## src/rtl/bus_master_port.sv

```systemverilog
// Serial bus master port: latches one core request, arbitrates for the bus,
// shifts the address (and write data) out LSB first, collects read data
// LSB first, and reports completion with done/err.
module bus_master_port #(
   parameter int ADDR_W  = 12,
   parameter int DATA_W  = 8,
   parameter int TIMEOUT = 64
) (
   input  logic              clk,
   input  logic              rst,
   input  logic              start,
   input  logic              rw,
   input  logic [1:0]        slave_id,
   input  logic [ADDR_W-1:0] addr,
   input  logic [DATA_W-1:0] wdata,
   output logic              busy,
   output logic              done,
   output logic              err,
   output logic [DATA_W-1:0] rdata,
   output logic              request,
   output logic [1:0]        slave_sel,
   input  logic              grant,
   output logic              bus_out,
   output logic              bus_valid,
   output logic              bus_rw,
   input  logic              bus_in,
   input  logic              bus_in_valid
);

   localparam int MAX_W = (ADDR_W > DATA_W) ? ADDR_W : DATA_W;
   localparam int CNT_W = $clog2(MAX_W + 1);
   localparam int TO_W  = $clog2(TIMEOUT + 1);

   typedef enum logic [2:0] {
      S_IDLE, S_REQ, S_ADDR, S_WDATA, S_RWAIT, S_RDATA, S_DONE
   } state_t;

   state_t            state;
   logic              rw_q;
   logic [ADDR_W-1:0] addr_sh;
   logic [DATA_W-1:0] wdata_sh;
   logic [CNT_W-1:0]  bit_cnt;
   logic [TO_W-1:0]   to_cnt;
   logic [DATA_W-1:0] rd_mask;   // one-hot position of the next read bit

   logic active, reading, grant_lost, capture, last_bit, wdata_end, time_up;
   logic finish, finish_err;

   // Completion/abort conditions shared by every bus-owning state.
   // NOTE: every signal here is assigned on every pass, so no latch is inferred.
   always_comb begin
      active     = state inside {S_ADDR, S_WDATA, S_RWAIT, S_RDATA};
      reading    = state inside {S_RWAIT, S_RDATA};
      grant_lost = active && !grant;
      capture    = reading && grant && bus_in_valid;
      last_bit   = capture && rd_mask[DATA_W-1];
      wdata_end  = (state == S_WDATA) && (bit_cnt == CNT_W'(DATA_W));
      time_up    = reading && (to_cnt == TO_W'(TIMEOUT - 1));
      finish     = grant_lost || wdata_end || last_bit || time_up;
      finish_err = grant_lost || (time_up && !last_bit);
   end

   // Transaction FSM; every output is a register updated with the state.
   // NOTE: state is written with non-blocking assignments so all registers
   // update together from pre-edge values.
   always_ff @(posedge clk or posedge rst) begin
      if (rst) begin
         state     <= S_IDLE;
         rw_q      <= 1'b0;
         addr_sh   <= '0;
         wdata_sh  <= '0;
         bit_cnt   <= '0;
         to_cnt    <= '0;
         rd_mask   <= '0;
         busy      <= 1'b0;
         done      <= 1'b0;
         err       <= 1'b0;
         rdata     <= '0;
         request   <= 1'b0;
         slave_sel <= 2'b00;
         bus_out   <= 1'b0;
         bus_valid <= 1'b0;
         bus_rw    <= 1'b0;
      end else begin
         if (capture) begin
            rdata   <= (rdata & ~rd_mask) | (bus_in ? rd_mask : '0);
            rd_mask <= rd_mask << 1;
         end
         if (active && finish) begin
            // Normal end, timeout or lost grant: release the bus at once.
            state     <= S_DONE;
            done      <= 1'b1;
            err       <= finish_err;
            request   <= 1'b0;
            slave_sel <= 2'b00;
            bus_valid <= 1'b0;
            bus_out   <= 1'b0;
            bus_rw    <= 1'b0;
         end else begin
            case (state)
               S_IDLE: begin
                  if (start) begin
                     rw_q      <= rw;
                     addr_sh   <= addr;
                     wdata_sh  <= wdata;
                     rdata     <= '0;
                     rd_mask   <= DATA_W'(1);
                     busy      <= 1'b1;
                     request   <= 1'b1;
                     slave_sel <= slave_id;
                     state     <= S_REQ;
                  end
               end
               S_REQ: begin
                  // Wait indefinitely for the arbiter.
                  if (grant) begin
                     state     <= S_ADDR;
                     bus_valid <= 1'b1;
                     bus_rw    <= rw_q;
                     bus_out   <= addr_sh[0];
                     addr_sh   <= addr_sh >> 1;
                     bit_cnt   <= CNT_W'(1);
                  end
               end
               S_ADDR: begin
                  if (bit_cnt == CNT_W'(ADDR_W)) begin
                     bit_cnt <= CNT_W'(1);
                     if (rw_q) begin
                        state    <= S_WDATA;
                        bus_out  <= wdata_sh[0];
                        wdata_sh <= wdata_sh >> 1;
                     end else begin
                        state     <= S_RWAIT;
                        bus_valid <= 1'b0;
                        bus_out   <= 1'b0;
                        bus_rw    <= 1'b0;
                        to_cnt    <= '0;
                     end
                  end else begin
                     bus_out <= addr_sh[0];
                     addr_sh <= addr_sh >> 1;
                     bit_cnt <= bit_cnt + CNT_W'(1);
                  end
               end
               S_WDATA: begin
                  bus_out  <= wdata_sh[0];
                  wdata_sh <= wdata_sh >> 1;
                  bit_cnt  <= bit_cnt + CNT_W'(1);
               end
               S_RWAIT: begin
                  to_cnt <= to_cnt + TO_W'(1);
                  if (capture) state <= S_RDATA;
               end
               S_RDATA: begin
                  to_cnt <= to_cnt + TO_W'(1);
               end
               S_DONE: begin
                  // A start seen here is deliberately dropped.
                  done  <= 1'b0;
                  err   <= 1'b0;
                  busy  <= 1'b0;
                  state <= S_IDLE;
               end
               default: state <= S_IDLE;
            endcase
         end
      end
   end

endmodule

```

## config.mk

```make
export PLATFORM = asap7
export DESIGN_NAME = bus_master_port
export DESIGN_NICKNAME = d
export VERILOG_FILES = /design/src/rtl/bus_master_port.sv
export SDC_FILE = /design/constraint.sdc
export NUM_CORES = 1
export LEC_CHECK = 0
export BUFFER_PORTS_ARGS = -buffer_cell BUFx4_ASAP7_75t_R
export CORE_ASPECT_RATIO = 0.9
export CORE_MARGIN = 2
export CORE_UTILIZATION = 53
export CORNER = BC
export CTS_CLUSTER_SIZE = 25
export DETAILED_ROUTE_END_ITERATION = 8
export GPL_TIMING_DRIVEN = 0
export PLACE_DENSITY = 0.8
export REMOVE_ABC_BUFFERS = 1
export SLEW_MARGIN = 5
export SYNTH_ARGS = -nofsm -noshare
export SYNTH_HDL_FRONTEND = slang
export SYNTH_SLANG_ARGS = --single-unit
```

## constraint.sdc

```tcl
# times in ps, capacitances in fF
create_clock -name clk -period 217 [get_ports clk]
set_clock_uncertainty 10 [all_clocks]
set_input_delay 10.85 -clock clk [delete_from_list [all_inputs] [get_ports clk]]
set_output_delay 10.85 -clock clk [all_outputs]
set_load 2 [all_outputs]
```

==> results of run 1 <==
-- final timing paths --
check / startpoint / endpoint / slack [ps] / depth (start not counted)
max: state[2]$_DFFE_PP0P_ / rdata[7]$_DFF_PP0_ / -0.7 / 4
min: wdata[2] / wdata_sh[2]$_DFFE_PP0P_ / 2 / 5
max reg2reg: state[2]$_DFFE_PP0P_ / rdata[7]$_DFF_PP0_ / -0.7 / 4
min reg2reg: addr_sh[10]$_DFFE_PP0P_ / addr_sh[10]$_DFFE_PP0P_ / 29 / 1
max in group asynchronous: rst / bit_cnt[1]$_DFFE_PP0P_ / 132 / 6
min in group asynchronous: rst / addr_sh[3]$_DFFE_PP0P_ / 9 / 5
-- layout by cell type, fill, tap and decap left out, drive strengths merged, types with 3 or more instances in the layout --
cell,n
DFFASRHQN,60
AO32,3
AO22,4
OA211,10
AND5,5
INV,68
AND3,33
OR4,3
NOR2,6
OAI21,15
BUF,117
AND2,19
AO21,33
AND4,22
TIEHI,60
AO221,6
AOI21,20
NAND2,15
OR2,3
OA21,10
OR3,19
-- area by class of cell --
| type | instances | share of cell area |
|---|---|---|
| tie | 60 | 0.0390 |
| clock buffer | 12 | 0.0201 |
| timing repair buffer | 105 | 0.158 |
| inverter | 64 | 0.0431 |
| clock inverter | 4 | 0.00498 |
| sequential | 60 | 0.338 |
| tap | 68 | 0.0294 |
| multi-input combinational | 236 | 0.367 |
-- cell families after synthesis --
group,synth area share
and+or+nand+nor,0.234
DFF,0.439
AOI/OAI and AO/OA,0.230
buffers and inverters,0.0926
xor gates and xnor gates,0.00310
other,0.000844
-- state kept, by name, summed over array words and instances (netlist names) --
register,flops
addr_sh,12
bit_cnt,4
bus_out,1
bus_rw,1
bus_valid,1
busy,1
done,1
err,1
rd_mask,8
rdata,8
request,1
rw_q,1
slave_sel,2
state,3
to_cnt,7
wdata_sh,8
-- critical path, stage by stage, from the launching register on --
cell and delay, ps:
DFFASRHQNx1 49, BUFx12 24, OR4x2 68, OR3x1 29, OA211x2 25
-- power by group through the flow --
stage | sequential [mW] | clock [mW] | combinational, mW
4_1_cts | 0.822 | 0.327 | 1.55
5_1_grt | 0.831 | 0.340 | 1.70
6_report | 0.819 | 0.324 | 1.64
3_5_place_dp | 0.882 | 0 | 1.31
3_3_place_gp | 0.923 | 0 | 1.23
2_1_floorplan | 0.896 | 0 | 1.01
-- metal layers --
layer  vias to the layer above  routed length (microns)  global-route usage
M1                        1578                        -                   -
M2                        2251                      405               0.158
M3                         311                      581               0.146
M4                          46                      131              0.0212
M5                           0                       42              0.0239
M6                           0                        0                   0
M7                           -                        0                   0
-- what timing repair did --
action | in CTS | in global routing
endpoints found under the setup margin | 59 | 33
pin swaps | 7 | 2
gates cloned | 2 | 1
endpoints found under the hold margin | 37 | 1
resized for setup | 11 | 9
setup buffers | 28 | 7
hold buffers | 19 | 1
-- through the flow --
stage                     utilization  setup WS [ps]  TNS [ps]  power, mW
final                           0.708         -0.723     -1.29       2.79
after global routing            0.708          -4.26     -24.0       2.87
after CTS                       0.697          0.406         0       2.70
after detailed placement        0.629           -260     -8800       2.20
after global placement          0.620           -348    -13791       2.15
after floorplan                     -           -264    -10303       1.90
==> results.yml, run 1 <==
final_layout:
  nFillCells: 468
  sequential_cell_area_in_the_final_layout_sq_um: 22.7
  summed_area_of_non_filler_cells_in_the_final_layout_sq_um: 67.4
  multi_input_comb_area_sq_um: 24.8
  syn_to_final_growth_pct: 30.1
  post_route_cells_drive_above_1_share: 0.333
  antennaDiodeCount: 0
  post_layout_nonfiller_instances: 609
  nNetsFinal: 565
timing:
  timing.final.crit_share: 1.00
  worst_slew_margin_rel: 0.686
  tightest_slew_ps: 101
  final-setup-viol-count: 2
  rsz0062_at_grt: "true"
  fmax_mhz: 4590
  final_hold_viol_count: 0
  fin_worst_hold_slack_ps: 1.75
  timing.final.ws_setup_ps: -0.723
  minimum_period_implied_by_the_final_worst_setup_slack_ps: 218
  finalMaxSlewViolations: 0
placed_design:
  hpwlAfterDp_microns: 747
  port-buffer-count: 45
  place_inst: 535
  placed_cell_area_sq_um: 59.9
  gpl.final_weighted_congestion: 0.575
clock_network:
  cts_htree_levels: 3
  numClockSinks: 60
  clockRootBuffer: "BUFx2"
  clock_tree_from_tritoncts: "done"
  clk_pin_slew_ps: 25
  worstSkewPairLatency_ps: 46
  cts-buffers-inserted: 9
  cts-root-to-sink-buffers: 2
logic_synthesis:
  portion_of_synthesized_cell_area_occupied_by_the_leading_cell_type: 0.439
  ys_ff_latch: 60
  synthTopCellsByArea: "DFFASRHQNx1, AND3x1, AO21x1, INVx1, AOI21x1"
  async_reset_ff_frac: 1.00
  post-synth-top-area-cell: "DFFASRHQNx1"
  synth_area_per_cell_sq_um: 0.135
  syn_inst: 385
  yosysSeqAreaShare: 0.439
  netlist_top_cells_count: "INVx1, DFFASRHQNx1, AND3x1, AO21x1, BUFx2"
  synth_area_sq_um: 51.8
  postSynth.topFlopCell: "DFFASRHQNx1"
  synth.distinct_cells: 32
  yosysMostFrequentCell: "INVx1"
  yosysWarningCount: 1
grt:
  global_route_total_overflow: 0
  grt_pass1_vias: 3831
  grt_max_degree: 38
  grt.total_usage: 0.0716
  grt_first_pass_wirelength_mm: 1.86
run_status:
  outcome: "finished, violations left"
  failed_checks: "negative setup slack"
floorplanning:
  start_util: 0.544
  top_level_ports: 46
  dieArea_sq_um: 193
  number_of_cell_rows: 34
  floorplan.die.width_microns: 14.4
  die_height_microns: 13.4
  core_area_sq_um: 95.2
drt:
  postRouteAntennaNets: 0
  vias_per_std_cell: 6.87
  via_count: 4186
  post_drt_wl_per_cell_microns: 1.90
  drc: 0
  wl_mm: 1.16
  drt_iter0_drc: 167
  drt_pre_antenna_iters: 4
critical_path:
  cp.arrival_ps: 249
  end_kind: "flop"
  path_max_fanout: 31
  worst-endpoint-required_ps: 248
  cp-start-kind: "flop"
  critical_path_type: "flop to flop"
pwr:
  switching_share: 0.409
  share_seq_of_total_power: 0.294
  power.share.combinational: 0.589
  vdd_drop_max_mv: 15.5
  power.share.clock: 0.116
  power_density_nw_per_um2: 41300
  cell_internal_pwr_mw: 1.65
  p_switching_mw: 1.14
  power.static_leakage_nw: 35.4
worst_hold_path:
  hold_path_class: "primary input to flop"
job:
  cap_violations: 0
Power figures use the tool's default switching activity.
==> run 2: changes to the inputs <==
- CORE_UTILIZATION: 53 -> 60
- PLACE_DENSITY: 0.8 -> 0.85
- clock period: 217 -> 280 ps (I/O delays scaled with it)
==> results.yml, run 2 (synthesized netlist as in run 1, its figures left out) <==
run_status:
  outcome: "completed"
final_layout:
  post_route_cells_drive_above_1_share: 0.274
  final_common_cell: "INVx1"
  antennaDiodeCount: 0
  largest_register_ff_count: 12
  summed_area_of_non_filler_cells_in_the_final_layout_sq_um: 63.5
  top_register: "addr_sh"
  nFillCells: 398
  nNetsFinal: 533
  most-common-layout-cells: "INVx1, DFFASRHQNx1, TIEHIx1"
  syn_to_final_growth_pct: 22.6
drt:
  drt_pre_antenna_iters: 4
  wl_mm: 1.09
  drc: 0
  post_drt_wl_per_cell_microns: 1.91
  postRouteAntennaNets: 0
  via_count: 4082
  vias_per_std_cell: 7.15
  drt_iter0_drc: 141
timing:
  worst_slew_margin_rel: 0.693
  finalMaxSlewViolations: 0
  final_hold_viol_count: 0
  timing.final.ws_setup_ps: 15.4
  minimum_period_implied_by_the_final_worst_setup_slack_ps: 265
  rsz0062_at_grt: "false"
  fin_worst_hold_slack_ps: 2.96
  timing.final.crit_share: 0.945
  tightest_slew_ps: 98.3
  final-setup-viol-count: 0
  fmax_mhz: 3780
placed_design:
  port-buffer-count: 45
  hpwlAfterDp_microns: 743
  gpl.final_weighted_congestion: 0.532
  placed_cell_area_sq_um: 59.7
  dp_worst_setup_slack_ps: -184
worst_hold_path:
  hold_path_class: "primary input to asynchronous set/reset pin"
pwr:
  cell_internal_pwr_mw: 1.14
  share_seq_of_total_power: 0.333
  vdd_drop_max_mv: 9.21
  power.share.clock: 0.109
  p_switching_mw: 0.826
  power.static_leakage_nw: 31.3
  power.share.combinational: 0.557
  power_density_nw_per_um2: 31000
  switching_share: 0.419
clock_network:
  clock_tree_from_tritoncts: "done"
  cts_htree_levels: 3
  numClockSinks: 60
  worstSkewPairLatency_ps: 44
  cts-root-to-sink-buffers: 2
  cts-buffers-inserted: 9
  clk_pin_slew_ps: 22
  clockRootBuffer: "BUFx2"
critical_path:
  end_kind: "flop"
  crit_path_start: "state[0]$_DFFE_PP0P_"
  crit_end: "addr_sh[11]$_DFFE_PP0P_"
  cp-start-kind: "flop"
  rr_startpoint: "state[0]$_DFFE_PP0P_"
  worst-endpoint-required_ps: 303
  worstReg2RegEnd: "addr_sh[11]$_DFFE_PP0P_"
  cpPeakStageDelay_ps: 70
  crit_slowest_cell: "DFFASRHQNx1"
  critical_path_type: "flop to flop"
  reg2regPathDepth: 5
  r2r_slack_ps: 15
  cp.arrival_ps: 288
  path_max_fanout: 13
  cp_cell_sequence: "INVx2 -> AND3x1 -> AO221x1 -> NAND3x2 -> AO21x1"
job:
  cap_violations: 0
floorplanning:
  die_height_microns: 12.8
  top_level_ports: 46
  start_util: 0.617
  floorplan.die.width_microns: 13.8
  number_of_cell_rows: 32
  dieArea_sq_um: 177
  core_area_sq_um: 84.0
grt:
  grt_max_degree: 36
  grt.total_usage: 0.0751
  grt_pass1_vias: 3630
  grt_first_pass_wirelength_mm: 1.78
  global_route_total_overflow: 0
[run 2: routing by layer]
| metal | GRT usage | routed length (microns) |
|---|---|---|
| M2 | 0.168 | 363 |
| M3 | 0.152 | 541 |
| M4 | 0.0198 | 143 |
| M5 | 0.0257 | 43 |
| M6 | 0 | 0 |
| M7 | 0 | 0 |
[run 2: critical path: cells and delay by family (launching register included)]
kind                   cells  cell delay (ps)
and+or+nand+nor            2               69
AOI/OAI and AO/OA          2               71
buffers and inverters      1               25
DFF                        1               70
[run 2: worst min-delay path by stage]
stage / depth (start not counted) / endpoint
2_1_floorplan: 1 / slave_sel[0]$_DFFE_PP0P_
3_3_place_gp: 2 / slave_sel[1]$_DFFE_PP0P_
3_5_place_dp: 2 / slave_sel[1]$_DFFE_PP0P_
4_1_cts: 4 / wdata_sh[7]$_DFFE_PP0P_
5_1_grt: 5 / addr_sh[5]$_DFFE_PP0P_
6_report: 4 / rdata[5]$_DFF_PP0_
[run 2: power by group through the flow]
| stage | logic, mW | clock network, mW | registers [mW] |
|---|---|---|---|
| finish | 1.10 | 0.215 | 0.656 |
| global route | 1.14 | 0.230 | 0.665 |
| CTS | 1.08 | 0.217 | 0.665 |
| detailed placement | 1.01 | 0 | 0.684 |
| global placement | 0.945 | 0 | 0.716 |
| floorplan | 0.781 | 0 | 0.694 |
[run 2: stage by stage]
stage | total power, mW | setup TNS (ps) | util | instances
after global routing | 2.04 | 0 | 0.756 | 571
after floorplan | 1.48 | -6563 | - | 419
after CTS | 1.96 | 0 | 0.754 | 568
final | 1.97 | 0 | 0.756 | 571
after detailed placement | 1.70 | -4810 | 0.711 | 531
after global placement | 1.66 | -9935 | 0.701 | 528
[run 2: repair_timing]
item,CTS,global route
gates cloned,1,0
gates resized for setup,2,0
hold endpoints to repair,39,2
setup endpoints to repair,54,4
hold buffers,15,2
pin swaps,2,0
setup buffers,7,1
[run 2: cell type report]
type / count / area [sq um] / area share
clock inverter: 1 / 0.0729 / 0.00115
tie: 60 / 2.62 / 0.0413
tap: 64 / 1.87 / 0.0294
sequential: 60 / 22.7 / 0.358
multi-input combinational: 236 / 24.6 / 0.387
timing repair buffer: 73 / 7.49 / 0.118
clock buffer: 13 / 1.31 / 0.0207
inverter: 64 / 2.84 / 0.0448
==> run 3: changes to the inputs <==
- ABC_AREA: default -> 1
- clock period: 280 -> 270 ps (I/O delays scaled with it)
==> results.yml, run 3 <==
logic_synthesis:
  synthTopCellsByArea: "DFFASRHQNx1, OAI21x1, NAND2x1, NAND3x1, INVx1"
  postSynth.topFlopCell: "DFFASRHQNx1"
  syn_inst: 419
  synth_comb_area_leader: "simple AND/OR/NAND/NOR gates"
  synth_compound_gate_area_share: 0.234
  synth_area_per_cell_sq_um: 0.134
  async_reset_ff_frac: 1.00
  ys_ff_latch: 60
  synth.distinct_cells: 31
  yosysSeqAreaShare: 0.404
  portion_of_synthesized_cell_area_occupied_by_the_leading_cell_type: 0.404
  synth-simple-area-share: 0.266
  netlist_top_cells_count: "INVx1, DFFASRHQNx1, NAND2x1"
  post_synth_fa_ha_maj_area_fraction: 0
  yosysMostFrequentCell: "INVx1"
  synth-xor-area-share: 0.00570
  post-synth-top-area-cell: "DFFASRHQNx1"
  synth_area_sq_um: 56.2
  yosysWarningCount: 1
critical_path:
  cp-start-kind: "flop"
  end_kind: "flop"
  cp_cell_sequence: "BUFx3 -> AND3x2 -> INVx1 -> NOR2x1 -> NOR2x1 -> AO21x1 -> AOI21x1"
  critical_path_type: "flop to flop"
  cpPeakStageDelay_ps: 60
  cp_bufs_invs: 2
  critical_path.most_common_cell: "NOR2x1"
  crit_slowest_cell: "DFFASRHQNx1"
  worst_path_dominant_cell_family: "simple AND/OR/NAND/NOR gates"
  worst-endpoint-required_ps: 293
  cp.arrival_ps: 289
  path_max_fanout: 10
final_layout:
  summed_area_of_non_filler_cells_in_the_final_layout_sq_um: 70.7
  syn_to_final_growth_pct: 25.7
  most-common-layout-cells: "INVx1, BUFx2, DFFASRHQNx1, TIEHIx1, NAND2x1"
  antennaDiodeCount: 0
  final_common_cell: "INVx1"
  top_register: "addr_sh"
  nFillCells: 389
  nNetsFinal: 611
  largest_register_ff_count: 12
  post_route_cells_drive_above_1_share: 0.310
floorplanning:
  top_level_ports: 46
  number_of_cell_rows: 33
  floorplan.die.width_microns: 14.2
  start_util: 0.622
  dieArea_sq_um: 187
  die_height_microns: 13.2
  core_area_sq_um: 90.5
timing:
  final-setup-viol-count: 0
  fin_worst_hold_slack_ps: 3.75
  worst_slew_margin_rel: 0.706
  timing.final.crit_share: 0.986
  finalMaxSlewViolations: 0
  timing.final.ws_setup_ps: 3.74
  tightest_slew_ps: 94.1
  fmax_mhz: 3760
  minimum_period_implied_by_the_final_worst_setup_slack_ps: 266
  final_hold_viol_count: 0
  timing.setup.tns_ps: 0
clock_network:
  clockRootBuffer: "BUFx2"
  worstSkewPairLatency_ps: 47
  clock_tree_from_tritoncts: "done"
  cts-buffers-inserted: 9
  cts-root-to-sink-buffers: 2
  numClockSinks: 60
  cts_htree_levels: 3
  clk_pin_slew_ps: 27
grt:
  global_route_total_overflow: 0
  grt_first_pass_wirelength_mm: 1.82
  grt_max_degree: 36
  grt_pass1_vias: 3979
  grt.total_usage: 0.0723
pwr:
  vdd_drop_max_mv: 10.4
  post-layout-total-power_mw: 2.13
  power_density_nw_per_um2: 30100
  power.static_leakage_nw: 35.0
placed_design:
  gpl.final_weighted_congestion: 0.558
  dp_worst_setup_slack_ps: -42.1
  hpwlAfterDp_microns: 770
  placed_cell_area_sq_um: 64.0
  port-buffer-count: 45
drt:
  drt_pre_antenna_iters: 6
  post_drt_wl_per_cell_microns: 1.77
  drc: 0
  drt_iter0_drc: 162
  via_count: 4207
  wl_mm: 1.15
  postRouteAntennaNets: 0
  vias_per_std_cell: 6.44
worst_hold_path:
  hold_path_class: "primary input to flop"
job:
  cap_violations: 0
run_status:
  outcome: "completed"
-- run 3: timing repair --
item,4_1_cts,5_1_grt
pin swaps,2,2
gates cloned,1,0
resized for setup,3,4
endpoints found under the setup margin,43,29
setup buffers,6,5
hold buffers,50,1
hold endpoints to repair,58,2
-- run 3: final timing paths --
| check | slack, ps | startpoint | endpoint | cells past startpoint |
|---|---|---|---|---|
| setup reg to reg | 4 | state[2]$_DFFE_PP0P_ | state[0]$_DFFE_PP0P_ | 7 |
| max in group asynchronous | 175 | rst | to_cnt[6]$_DFFE_PP0P_ | 6 |
| min in group asynchronous | 11 | rst | addr_sh[3]$_DFFE_PP0P_ | 5 |
| setup / recovery | 4 | state[2]$_DFFE_PP0P_ | state[0]$_DFFE_PP0P_ | 7 |
| hold / removal | 4 | wdata[7] | wdata_sh[7]$_DFFE_PP0P_ | 5 |
| hold reg to reg | 29 | bus_valid$_DFFE_PP0P_ | bus_valid$_DFFE_PP0P_ | 1 |
-- run 3: stage by stage --
stage / util / std cells
floorplan: - / 462
global placement: 0.704 / 573
detailed placement: 0.707 / 574
CTS: 0.772 / 647
global route: 0.781 / 653
finish: 0.781 / 653
-- run 3: metal layers --
layer  vias to the layer above  wire (microns)  GRT usage
M5                           0              31     0.0206
M2                        2282             379      0.156
M1                        1612               -          -
M3                         284             603      0.148
M6                           0               0          0
M7                           -               0          0
M4                          29             140     0.0270
-- run 3: cell type report --
type	instances	area (sq um)	area share
repair buffers	108	9.65	0.137
well taps	66	1.92	0.0272
tie cells	60	2.62	0.0371
flip-flops and latches	60	22.7	0.322
inverters	75	3.38	0.0479
multi-input cells	268	29.0	0.410
clock inverters	5	0.423	0.00598
clock buffers	11	0.962	0.0136
-- run 3: where the power goes --
part           internal [mW]  switching, mW  leakage (nW)
logic                  0.519          0.791          27.5
clock network         0.0860          0.137         0.973
registers              0.490          0.106          6.55
total                   1.10           1.03          35.0
-- run 3: logic make-up after synthesis --
kind of cell / after synthesis
simple gates: 143
compound gates: 122
buf+inv: 91
flops: 60
xor+xnor: 2
other cells: 1
-- run 3: worst register-to-register path, stage delays in order, from the launching register on --
cell         delay, ps
DFFASRHQNx1         60
BUFx3               24
AND3x2              39
INVx1               29
NOR2x1              23
NOR2x1              31
AO21x1              26
AOI21x1             10
